**src/rtl/gamepad_pkg.sv**
```systemverilog
// Shared constants for the Gamepad PMOD receiver.
// Button indices follow the order the controller shifts them out.
package gamepad_pkg;

    localparam int DEF_NUM_BITS = 12;

    typedef enum logic [3:0] {
        BTN_R      = 4'd0,
        BTN_L      = 4'd1,
        BTN_X      = 4'd2,
        BTN_A      = 4'd3,
        BTN_RIGHT  = 4'd4,
        BTN_LEFT   = 4'd5,
        BTN_DOWN   = 4'd6,
        BTN_UP     = 4'd7,
        BTN_START  = 4'd8,
        BTN_SELECT = 4'd9,
        BTN_Y      = 4'd10,
        BTN_B      = 4'd11
    } btn_e;

endpackage

```
**src/rtl/sync_rise.sv**
```systemverilog
// Multi-flop synchroniser with a registered rising-edge pulse.
// rise is high for exactly one cycle, one cycle after sync goes high.
module sync_rise #(
    parameter int STAGES = 2
) (
    input  logic clk,
    input  logic rst_n,
    input  logic din,
    output logic sync,
    output logic rise
);

    logic [STAGES-1:0] chain;
    logic              prev;

    always_ff @(posedge clk or negedge rst_n) begin
        if (!rst_n) begin
            chain <= '0;
            prev  <= 1'b0;
            rise  <= 1'b0;
        end else begin
            chain <= {chain[STAGES-2:0], din};
            prev  <= chain[STAGES-1];
            rise  <= chain[STAGES-1] & ~prev;
        end
    end

    assign sync = chain[STAGES-1];

endmodule

```
**src/rtl/gamepad_pmod_decoder.sv**
```systemverilog
// Gamepad PMOD serial receiver: synchronises latch/clock/data, shifts
// in one frame per latch and tracks controller presence with a timeout.
module gamepad_pmod_decoder
    import gamepad_pkg::*;
#(
    parameter int NUM_BITS    = DEF_NUM_BITS,
    parameter int SYNC_STAGES = 2,
    parameter int TIMEOUT     = 1048575
) (
    input  logic                clk,
    input  logic                rst_n,
    input  logic                pmod_data,
    input  logic                pmod_clk,
    input  logic                pmod_latch,
    output logic [NUM_BITS-1:0] buttons,
    output logic                valid,
    output logic                frame_err,
    output logic                is_present
);

    localparam int CW = $clog2(NUM_BITS + 2);
    localparam int TW = $clog2(TIMEOUT + 1);

    localparam logic [CW-1:0] CNT_FULL = CW'(NUM_BITS);
    localparam logic [CW-1:0] CNT_SAT  = CW'(NUM_BITS + 1);
    localparam logic [TW-1:0] RELOAD   = TW'(TIMEOUT);
    localparam logic [TW-1:0] TMO_LAST = TW'(1);

    logic                   clk_sync;
    logic                   clk_rise;
    logic                   latch_sync;
    logic                   latch_rise;
    logic [SYNC_STAGES-1:0] data_chain;
    logic                   data_sync;
    logic [NUM_BITS-1:0]    shreg;
    logic [CW-1:0]          bit_cnt;
    logic [TW-1:0]          tmo;
    logic                   unused_sync;

    sync_rise #(.STAGES(SYNC_STAGES)) u_clk_sync (
        .clk   (clk),
        .rst_n (rst_n),
        .din   (pmod_clk),
        .sync  (clk_sync),
        .rise  (clk_rise)
    );

    sync_rise #(.STAGES(SYNC_STAGES)) u_latch_sync (
        .clk   (clk),
        .rst_n (rst_n),
        .din   (pmod_latch),
        .sync  (latch_sync),
        .rise  (latch_rise)
    );

    assign unused_sync = clk_sync ^ latch_sync;

    always_ff @(posedge clk or negedge rst_n) begin
        if (!rst_n) begin
            data_chain <= '0;
        end else begin
            data_chain <= {data_chain[SYNC_STAGES-2:0], pmod_data};
        end
    end

    assign data_sync = data_chain[SYNC_STAGES-1];

    // A latch edge overrides a coincident clock edge; later assignments win.
    always_ff @(posedge clk or negedge rst_n) begin
        if (!rst_n) begin
            buttons    <= '0;
            valid      <= 1'b0;
            frame_err  <= 1'b0;
            is_present <= 1'b0;
            shreg      <= '0;
            bit_cnt    <= '0;
            tmo        <= '0;
        end else begin
            valid     <= 1'b0;
            frame_err <= 1'b0;
            if (tmo != '0) begin
                tmo <= tmo - 1'b1;
            end
            if (tmo == TMO_LAST) begin
                is_present <= 1'b0;
                buttons    <= '0;
            end
            if (latch_rise) begin
                bit_cnt <= '0;
                if (bit_cnt == CNT_FULL) begin
                    buttons    <= shreg;
                    valid      <= 1'b1;
                    is_present <= 1'b1;
                    tmo        <= RELOAD;
                end else begin
                    frame_err <= 1'b1;
                end
            end else if (clk_rise) begin
                shreg <= {shreg[NUM_BITS-2:0], ~data_sync};
                if (bit_cnt != CNT_SAT) begin
                    bit_cnt <= bit_cnt + 1'b1;
                end
            end
        end
    end

endmodule

```
**config.mk**
```make
export PLATFORM = ihp-sg13g2
export DESIGN_NAME = gamepad_pmod_decoder
export DESIGN_NICKNAME = d
export VERILOG_FILES = /design/src/rtl/gamepad_pkg.sv /design/src/rtl/sync_rise.sv /design/src/rtl/gamepad_pmod_decoder.sv
export SDC_FILE = /design/constraint.sdc
export NUM_CORES = 1
export LEC_CHECK = 0
export ABC_AREA = 0
export BUFFER_PORTS_ARGS = -buffer_cell sg13g2_buf_2
export CORE_ASPECT_RATIO = 0.6
export CORE_MARGIN = 20
export CORE_UTILIZATION = 60
export CTS_CLUSTER_SIZE = 7
export DETAILED_ROUTE_END_ITERATION = 10
export GPL_TIMING_DRIVEN = 0
export PLACE_DENSITY = 0.83
export SYNTH_ARGS = -nofsm -noshare
export SYNTH_HDL_FRONTEND = slang
export SYNTH_SLANG_ARGS = --single-unit
```
**constraint.sdc**
```tcl
create_clock -name clk -period 2.5 [get_ports clk]
set_clock_uncertainty 0.15 [all_clocks]
set_input_delay 0.125 -clock clk [delete_from_list [all_inputs] [get_ports clk]]
set_output_delay 0.125 -clock clk [all_outputs]
set_load 0.02 [all_outputs]
```
==> summary.md, run 1 <==
| Metric | Value |
|---|---|
| Status | complete, but fails checks |
| Failing checks | max-fanout violations |
| Arrival time worst endpoint | between 1500 and 2000 ps |
| Leak pwr | 156.4 nW |
| Synthesized Nets | 212 |
| Antenna violations before repair | 0 |
| DR WL/cell | about 27 um |
| Critical path's largest stage delay | 200 ps |
| Clk slew on worst S/H paths | 30 ps |
| DRC errors left | 0 |
| Crit end category | register |
| Core area | 0.007249 mm^2 |
| Clock root buffer | buf_4 |
| Slew at the pin with the worst max-slew slack | 443.8 ps |
| CP Launch Type | register |
| CTS Sinks | slightly above 60 |
| Minimum clock period | about 1800 ps |
| Type of the tightest min-delay check | reg2reg |
| H-tree depth | 4 |
| RSZ-0062 raised after global routing | false |
| Mapped cell area | approximately 0.0046 mm^2 |
| Critical path origin | bit_cnt[2] |
| DP Wirelength | 5359 um |
| Netlist cell types | 34 |
| Overall Power | 0.002743 W |
| CP cell instances | nand2_1 > nor3_2 > nand2_2 > buf_1 > inv_2 > buf_1 > a21oi_1 > buf_4 > buf_1 > a21o_1 |
| DIE AREA | 0.01653 mm^2 |
| Antenna-violating nets left | 0 |
| Share of layout cells above drive strength 1 | 0.1940 |
| Placed Area | 0.004915 mm^2 |
| Post-synth top area share | 0.6479 |
| Via count | between 1500 and 2000 |
| FP Rows | 17 |
| Clk buf depth | 2 |
| Worst hold margin | 42.36 ps |
| Commonest non-fill, non-tap cells in the layout | dfrbpq_1 (61), o21ai_1 (22), buf_2 (20) |
| Gpl congestion | 0.4834 |
| Ranking of synthesized cells by area | dfrbpq_1 (65%), mux2_1 (4.3%), o21ai_1 (4.3%) |
| First-pass GRT wire length | 11870 um |
| Rel. slew slack | 0.8230 |
| Commonest non-fill, non-tap cell in the layout | dfrbpq_1 |
| Final wirelength | 7247 um |
| Max-cap violation count | 0 |
| Area growth, synth to finish | 16.84% |
| Pwr/cell area | 509.1 mW/mm^2 |
| DR pass1 iterations | 4 |
| Pins over their fanout limit | 1 |
| Grt total ovfl | 0 |
| Achievable Freq | 0.5634 GHz |
| 1st-iter DRT viols | a little over 90 |
| CTS tree | done |
| Syn Inst Count | 207 |
| Worst path most repeated cell | buf_1 |
| Synthesized flop and latch total | between 60 and 70 |
| Die Width | between 150 and 200 um |
| Antenna cell count | 0 |
| Critical path fanouts, max | 8 |
| Die H | approximately 110 um |
| DR vias/cell | 6.429 |
| Grt Metal3 use | 0.1118 |
| PostCTS Resize Cnt | 0 |
| Peak supply drop | 0.005303 V |
| Max Transition Viols Final | 0 |
| Layout net count | 272 |
| Worst Path Class, Setup | reg2reg |
| Critical Path RT | between 2000 and 3000 ps |
| Slowest CP cell | dfrbpq_1 |
| GRT Overall Usage | 0.06625 |
| Skew-Pair Late Insertion Delay | 330 ps |
| Initial Util | 0.6363 |
| Leading area contributor after synthesis | dfrbpq_1 |
| # setup viols final | 0 |
| Largest net degree at the start of global routing | 17 |
| TNS Setup | 0 ps |
| Fin. Hold Viols | 0 |
| Port bufs | 19 |
| Grt peak-use layer | Metal2 |
| Worst Min Path Start | data_chain[0] |
| Synth warn | 1 |
| Vias in the first global route | between 1500 and 2000 |
| Tap cells | 0 |
| Crit share post-route | 0.7099 |
| Finished Cell Area | 0.005389 mm^2 |
| GR Layer Usage Metal2 | 0.1603 |
| Io pins | 20 |
| Mapped Avg Cell Area | 22.28 um^2 |
| FF-to-FF Start | bit_cnt[2] |
| Metal4 GRT Util | 0.0002963 |
| CTS buffer count | 17 |
| Seq/Total Area, Yosys | 0.6479 |
timing repair:
action	CTS	global route
hold endpoints to repair	5	0
setup endpoints to repair	0	0
hold buffers	4	0
setup buffers	0	0
Yosys cell counts, drive strengths merged:
library cell  instances
dfrbpq               61
o21ai                22
a21o                 13
and2                 12
mux2                 11
nor2                 11
nand2                 7
nand3                 7
a21oi                 6
buf                   6
inv                   6
nor4                  6
xor2                  6
nor2b                 5
or3                   5
xnor2                 5
nand4                 4
nor3                  4
or4                   4
nand3b                2
or2                   2
and4                  1
nand2b                1
through the flow:
stage                     utilization  setup slack [ps]  instances
after floorplan                     -              1210        207
after global placement         0.6601              1030        226
after detailed placement       0.6781             703.3        244
after CTS                      0.7434             691.6        268
after global routing           0.7434             526.5        268
final                          0.7434             725.2        268
worst paths after layout:
path	to	slack (ps)	depth (start not counted)
max	buttons[8]	730	10
min	data_chain[1]	40	0
max reg2reg	buttons[8]	730	10
min reg2reg	data_chain[1]	40	0
max in group asynchronous	buttons[8]	1290	5
min in group asynchronous	shreg[8]	350	3
cell type report:
type                       instances  area, um^2
sequential                        61        2988
fill                             296        1860
multi-input combinational        134        1506
clock buffer                      17       391.9
timing repair buffer              41       368.3
buffer                             6       83.46
inverter                           6       34.47
clock inverter                     3       16.33
power by group:
part,switching [W],internal (W)
combinational,0.000127,0.000154
clock,0.000266,0.000484
sequential,0.000123,0.00159
total,0.000516,0.00223
worst max-delay path: cells and delay by family, from the launching register on:
kind / cells / cell delay [ps]
AOI/OAI and AO/OA: 2 / 270
buffers and inverters: 5 / 700
and+or+nand+nor: 3 / 330
DFF: 1 / 200
metal layers:
layer	wire, um	up-vias
Metal1	-	899
Metal2	3729	808
Metal3	3453	14
Metal4	60	2
Metal5	4	-
sequential cells by signal (all words and copies together), names as in the netlist:
signal / cells
data_chain: 2
tmo: 20
frame_err: 1
u_clk_sync.prev: 1
u_latch_sync.chain: 2
bit_cnt: 4
shreg: 12
buttons: 12
u_clk_sync.rise: 1
u_latch_sync.rise: 1
is_present: 1
u_clk_sync.chain: 2
u_latch_sync.prev: 1
valid: 1
cell families (layout without fill, tap and decap cells):
kind of cell | count (synthesis) | after routing | synth area share
buf+inv | 12 | 73 | 0.02557
mux | 11 | 11 | 0.04327
compound gates | 41 | 41 | 0.09087
flops | 61 | 61 | 0.6479
xor+xnor | 11 | 11 | 0.03462
simple gates | 71 | 71 | 0.1577
Note: power is estimated with default switching activity, not from simulation.
==> run 2, diff against run 1 <==
--- a/config.mk
+++ b/config.mk
@@ -9,11 +9,11 @@
 export BUFFER_PORTS_ARGS = -buffer_cell sg13g2_buf_2
 export CORE_ASPECT_RATIO = 0.6
 export CORE_MARGIN = 20
-export CORE_UTILIZATION = 60
+export CORE_UTILIZATION = 52
 export CTS_CLUSTER_SIZE = 7
 export DETAILED_ROUTE_END_ITERATION = 10
 export GPL_TIMING_DRIVEN = 0
-export PLACE_DENSITY = 0.83
+export PLACE_DENSITY = 0.77
 export SYNTH_ARGS = -nofsm -noshare
 export SYNTH_HDL_FRONTEND = slang
 export SYNTH_SLANG_ARGS = --single-unit
==> constraint.sdc (replaced) <==
create_clock -name clk -period 1.5 [get_ports clk]
set_clock_uncertainty 0.15 [all_clocks]
set_input_delay 0.075 -clock clk [delete_from_list [all_inputs] [get_ports clk]]
set_output_delay 0.075 -clock clk [all_outputs]
set_load 0.02 [all_outputs]
==> run 2 against run 1 <==
The run still ends with max-fanout violations unresolved. Hold slack about the same. Register-to-register slack got worse by 670 ps. Global-route usage decreased by 1.1 points. Core utilization decreased by 7.4 points. Fmax increased by 23%. Sequential cell count unchanged. Routed wire length decreased by 3.4%. Sequential power increased by 67%. Non-clock buffer count increased by 6. Critical path depth decreased by 3. Critical path type unchanged. Largest cell class unchanged.
==> summary.md, run 2 (synthesis gave the netlist of run 1 again) <==
| Metric | Value |
|---|---|
| Status | complete, but fails checks |
| Failing checks | max-fanout violations |
| DIE AREA | roughly 0.018 mm^2 |
| Clock root buffer | buf_4 |
| Fillers | around 370 |
| DP Wirelength | 5010 um |
| Share of layout cells above drive strength 1 | 0.2445 |
| Max-cap violation count | 0 |
| # setup viols final | 0 |
| Commonest non-fill, non-tap cell in the layout | dfrbpq_1 |
| Initial Util | 0.5604 |
| DRC errors left | 0 |
| Port bufs | 19 |
| Top delay family on crit path | simple AND/OR/NAND/NOR gates |
| CTS buffer count | 17 |
| Grt total ovfl | 0 |
| Achievable Freq | 0.6932 GHz |
| DR vias/cell | 6.255 |
| Worst path most repeated cell | buf_4 |
| Regs by FF count | tmo: 20 flops, buttons: 12 flops, shreg: 12 flops |
| Vias in the first global route | 1782 |
| Worst hold margin | between 40 and 50 ps |
| 1st-iter DRT viols | 113 |
| CP cell instances | or4_2 > or4_1 > buf_4 > nor2_2 > buf_8 > buf_4 > o21ai_1 |
| FP Rows | 18 |
| Area occupied by multi-input gates | ~0.0015 mm^2 |
| Largest register FFs | 20 |
| Register Area | 0.002999 mm^2 |
| Fin cells | 274 |
| Post-placement setup slack | -263.1 ps |
| Critical path's largest stage delay | 280 ps |
| Via count | 1714 |
| Commonest non-fill, non-tap cells in the layout | dfrbpq_1 (55), o21ai_1 (22), buf_2 (20), buf_1 (20), buf_8 (17) |
| Largest net degree at the start of global routing | 17 |
| Final setup margin | 57.36 ps |
| Arrival time worst endpoint | 1500 ps |
| Placed Area | just under 0.005 mm^2 |
| CP Launch Type | register |
| Die Width | 161.6 um |
| Gpl congestion | 0.4823 |
| Antenna cell count | 0 |
| Clk slew on worst S/H paths | ~30 ps |
| CTS tree | done |
| Core area | 0.008230 mm^2 |
| Minimum clock period | 1443 ps |
| Crit end category | register |
| Critical path fanouts, max | 8 |
| Rel. slew slack | 0.8321 |
| Top reg by flops | tmo |
| Type of the tightest min-delay check | reg2reg |
| Die H | 113.0 um |
| Leak pwr | 212.4 nW |
| Tap cells | 0 |
| Max Transition Viols Final | 0 |
| Area growth, synth to finish | 19.47% |
| DR pass1 iterations | 4 |
| GRT Overall Usage | 0.05540 |
| Layout net count | approximately 280 |
| Fin. Hold Viols | 0 |
| Peak supply drop | around 0.011 V |
| Crit share post-route | 0.9618 |
| First-pass GRT wire length | 11110 um |
| Critical Path RT | roughly 1600 ps |
| Skew-Pair Late Insertion Delay | approximately 330 ps |
| Final wirelength | 7001 um |
| Finished Cell Area | 0.005510 mm^2 |
| Antenna violations before repair | 0 |
| Antenna-violating nets left | 0 |
| Pwr/cell area | 838.3 mW/mm^2 |
| WP buf/inv | 3 |
| Slew at the pin with the worst max-slew slack | 420.9 ps |
| Slowest CP cell | or4_2 |
| H-tree depth | 4 |
| CTS Sinks | between 60 and 70 |
| Placed cell count | 243 |
| Worst Path Class, Setup | reg2reg |
| Pins over their fanout limit | 1 |
| Io pins | 20 |
| Clk buf depth | 2 |
| DR WL/cell | 25.55 um |
## run 2: cell types whose count changed in the layout (fill, tap and decap cells not counted), moves of 2 or more
| cell | change |
|---|---|
| nor4_2 | +2 |
| dfrbpq_1 | -6 |
| buf_4 | +5 |
| dfrbpq_2 | +6 |
| nor4_1 | -2 |
## run 2: final timing paths
| kind | from | end | slack, ps | depth (start not counted) |
|---|---|---|---|---|
| worst max-delay path | tmo[3] | tmo[6] | 60 | 7 |
| worst min-delay path | u_clk_sync.chain[0] | u_clk_sync.chain[1] | 40 | 0 |
| worst max register to register | tmo[3] | tmo[6] | 60 | 7 |
| worst min register to register | u_clk_sync.chain[0] | u_clk_sync.chain[1] | 40 | 0 |
| max in group asynchronous | rst_n | u_latch_sync.chain[0] | 490 | 5 |
| min in group asynchronous | rst_n | shreg[4] | 270 | 3 |
## run 2: power breakdown
group | internal, W | switching (W) | total (W)
registers | 0.00266 | 0.000204 | 0.00286
logic | 0.000274 | 0.000233 | 0.000507
clock network | 0.000807 | 0.000442 | 0.00125
total | 0.00374 | 0.000879 | 0.00462
## run 2: final cells by class
| cell class | count | share of cell area |
|---|---|---|
| flip-flops and latches | 61 | 0.5443 |
| multi-input cells | 134 | 0.2789 |
| inverters | 6 | 0.006256 |
| plain buffers | 6 | 0.01515 |
| clock inverters | 3 | 0.002963 |
| repair buffers | 47 | 0.08133 |
| clock buffers | 17 | 0.07112 |
## run 2: layer usage
| layer | track usage | vias up | routed length, um |
|---|---|---|---|
| Metal5 | 0 | - | 0 |
| Metal1 | - | 909 | - |
| Metal4 | 0 | 0 | 88 |
| Metal2 | 0.1305 | 773 | 3650 |
| Metal3 | 0.09553 | 32 | 3262 |
## run 2: what timing repair did
action                                  in CTS  in global routing
setup buffers                                1                  6
gates resized for setup                     13                  7
pin swaps                                    1                  4
endpoints found under the setup margin      22                 19
endpoints found under the hold margin        7                  0
hold buffers                                 4                  0
## run 2: per-stage QoR
step	TNS, ps	util	power, W
after floorplan	0	-	0.003174
after global placement	-91.30	0.5813	0.003285
after detailed placement	-3683	0.5963	0.003319
after CTS	0	0.6618	0.004599
after global routing	-14.46	0.6695	0.004782
final	0	0.6695	0.004619
## run 2: worst reg2reg max path, stage delays in order, from the launching register on
cell      delay, ps
dfrbpq_1        220
or4_2           280
or4_1           220
buf_4           100
nor2_2           80
buf_8            90
buf_4           110
o21ai_1          70
==> run 3, diff against run 2 <==
--- a/config.mk
+++ b/config.mk
@@ -9,11 +9,11 @@
 export BUFFER_PORTS_ARGS = -buffer_cell sg13g2_buf_2
 export CORE_ASPECT_RATIO = 0.6
 export CORE_MARGIN = 20
-export CORE_UTILIZATION = 52
+export CORE_UTILIZATION = 58
 export CTS_CLUSTER_SIZE = 7
 export DETAILED_ROUTE_END_ITERATION = 10
 export GPL_TIMING_DRIVEN = 0
-export PLACE_DENSITY = 0.77
+export PLACE_DENSITY = 0.81
 export SYNTH_ARGS = -nofsm -noshare
 export SYNTH_HDL_FRONTEND = slang
 export SYNTH_SLANG_ARGS = --single-unit
==> constraint.sdc (replaced) <==
create_clock -name clk -period 1.36 [get_ports clk]
set_clock_uncertainty 0.15 [all_clocks]
set_input_delay 0.068 -clock clk [delete_from_list [all_inputs] [get_ports clk]]
set_output_delay 0.068 -clock clk [all_outputs]
set_load 0.02 [all_outputs]
==> run 3 against run 2 <==
The run ends with max-fanout violations, negative setup slack unresolved. Routed wire length rose by 15%. Hold slack gained 2.4 ps. Register-to-register slack got worse by 120 ps. Cell count is 11% higher. Power increased by 14%. Critical path depth stayed put. Sequential power increased by 9.8%. Core utilization rose by 13 points. Count of clock-buffer cells in the layout stayed put. Clock power is 10% higher. Cell area is 6.7% higher. First-iteration DRC count is 23% higher.
==> summary.md, run 3 (synthesis gave the netlist of run 1 again) <==
| Metric | Value |
|---|---|
| FP Rows | 17 |
| H-tree depth | 4 |
| Via count | 1886 |
| First-pass GRT wire length | approximately 12000 um |
| DRC errors left | 0 |
| Minimum clock period | 1424 ps |
| Share of layout cells above drive strength 1 | 0.2664 |
| CTS buffer count | 17 |
| Largest net degree at the start of global routing | 17 |
| Gpl congestion | approximately 0.47 |
| Largest register FFs | 20 |
| Fin. Hold Viols | 0 |
| Grt Metal3 use | 0.1084 |
| Final setup margin | -63.66 ps |
| Commonest non-fill, non-tap cells in the layout | dfrbpq_1 (52), buf_1 (41), buf_2 (26) |
| Clock root buffer | buf_4 |
| Crit share post-route | 1.047 |
| Grt total ovfl | 0 |
| Util after Layout | 0.7974 |
| DR vias/cell | 6.204 |
| Worst hold margin | 45.07 ps |
| Status | complete, but fails checks |
| Arrival time worst endpoint | 1480 ps |
| Worst Path Class, Setup | reg2reg |
| Critical path fanouts, max | 8 |
| CTS tree | done |
| Die Width | 155.1 um |
| Rel. slew slack | 0.9090 |
| Critical Path RT | 1410 ps |
| CP cell instances | or4_2 > or4_1 > buf_8 > nor2_2 > buf_8 > buf_16 > o21ai_1 |
| Slowest CP cell | or4_2 |
| Post-placement setup slack | -359.3 ps |
| DP Wirelength | 5159 um |
| Worst path most repeated cell | buf_8 |
| Critical path's largest stage delay | around 270 ps |
| Metal3 WL | 3630 um |
| Placed Area | a little under 0.005 mm^2 |
| Skew-Pair Late Insertion Delay | 330 ps |
| Core area | 0.007372 mm^2 |
| Switching Fraction | 0.1965 |
| # setup viols final | 20 |
| Clk buf depth | 2 |
| Tap cells | 0 |
| GR Layer Usage Metal2 | 0.1589 |
| Failing checks | max-fanout violations, negative setup slack |
| Internal power | roughly 0.0042 W |
| Pwr/cell area | 894.0 mW/mm^2 |
| Clk network pwr share | 0.262 |
| Commonest non-fill, non-tap cell in the layout | dfrbpq_1 |
| Clk slew on worst S/H paths | 30 ps |
| DRT Metal2 WL | 4273 um |
| Io pins | 20 |
| Net Sw Power | 0.001033 W |
| Finished Cell Area | 0.005879 mm^2 |
| Achievable Freq | 0.7024 GHz |
| Port bufs | 19 |
| Max Transition Viols Final | 0 |
| Peak supply drop | approximately 0.0064 V |
| Slew at the pin with the worst max-slew slack | 228.3 ps |
| CTS Sinks | 61 |
| Antenna-violating nets left | 0 |
| Metal4 wirelength from detailed routing | 178 um |
| Top reg by flops | tmo |
| DIE AREA | 0.01692 mm^2 |
| Crit end category | register |
| Die H | 109.1 um |
| Area growth, synth to finish | 27.46% |
| Vias in the first global route | 1907 |
| Leak pwr | 147.7 nW |
| GRT Overall Usage | 0.06555 |
| DR pass1 iterations | 4 |
| Layout net count | 308 |
| Grt peak-use layer | Metal2 |
| Type of the tightest min-delay check | reg2reg |
| DR WL/cell | 26.60 um |
| CP Launch Type | register |
| Antenna cell count | 0 |
| Antenna violations before repair | 0 |
| Pins over their fanout limit | 1 |
| Flop pwr share | 0.597 |
| Top delay family on crit path | simple AND/OR/NAND/NOR gates |
| RSZ-0062 raised after global routing | true |
| WP buf/inv | 3 |
| Initial Util | 0.6256 |
| Final wirelength | 8085 um |
| Max-cap violation count | 0 |
| Regs by FF count | tmo: 20 flops, buttons: 12 flops, shreg: 12 flops |
| Metal4 GRT Util | 0.0008078 |
| 1st-iter DRT viols | 139 |
| Gate power share | 0.141 |
[run 3: layer usage]
| metal | vias up | share of wire |
|---|---|---|
| Metal5 | - | 0.00025 |
| Metal4 | 2 | 0.022 |
| Metal3 | 48 | 0.45 |
| Metal2 | 862 | 0.53 |
| Metal1 | 974 | - |
[run 3: area by class of cell]
cell class,count,area [um^2]
multi-input combinational,134,1555
timing repair buffer,77,783.8
clock buffer,17,391.9
inverter,6,34.47
buffer,6,92.53
clock inverter,3,16.33
fill,248,1493
sequential,61,3005
[run 3: worst paths after layout]
path	slack, ps	cells past startpoint	startpoint	to
max	-60	7	tmo[3]	tmo[12]
min	50	0	data_chain[0]	data_chain[1]
max reg2reg	-60	7	tmo[3]	tmo[12]
min reg2reg	50	0	data_chain[0]	data_chain[1]
max in group asynchronous	150	5	rst_n	buttons[1]
min in group asynchronous	310	3	rst_n	shreg[7]
[run 3: what timing repair did]
action	4_1_cts	5_1_grt
endpoints found under the hold margin	10	0
pin swaps	9	18
setup buffers	14	25
hold buffers	4	0
resized for setup	26	12
endpoints found under the setup margin	29	36
[run 3: per-stage QoR]
step	instances	setup TNS, ps	power [W]
floorplan	207	0	0.003501
global placement	226	-1099	0.003622
detailed placement	243	-6176	0.003669
CTS	281	-11.02	0.005114
global route	304	-1667	0.005465
finish	304	-562.3	0.005256
[run 3: power by group through the flow]
stage | clock [W] | sequential [W] | combinational [W]
3_5_place_dp | 0 | 0.00317 | 0.000503
3_3_place_gp | 0 | 0.00315 | 0.000468
5_1_grt | 0.00147 | 0.00318 | 0.000815
2_1_floorplan | 0 | 0.00310 | 0.000401
4_1_cts | 0.00140 | 0.00316 | 0.000561
6_report | 0.00138 | 0.00314 | 0.000739
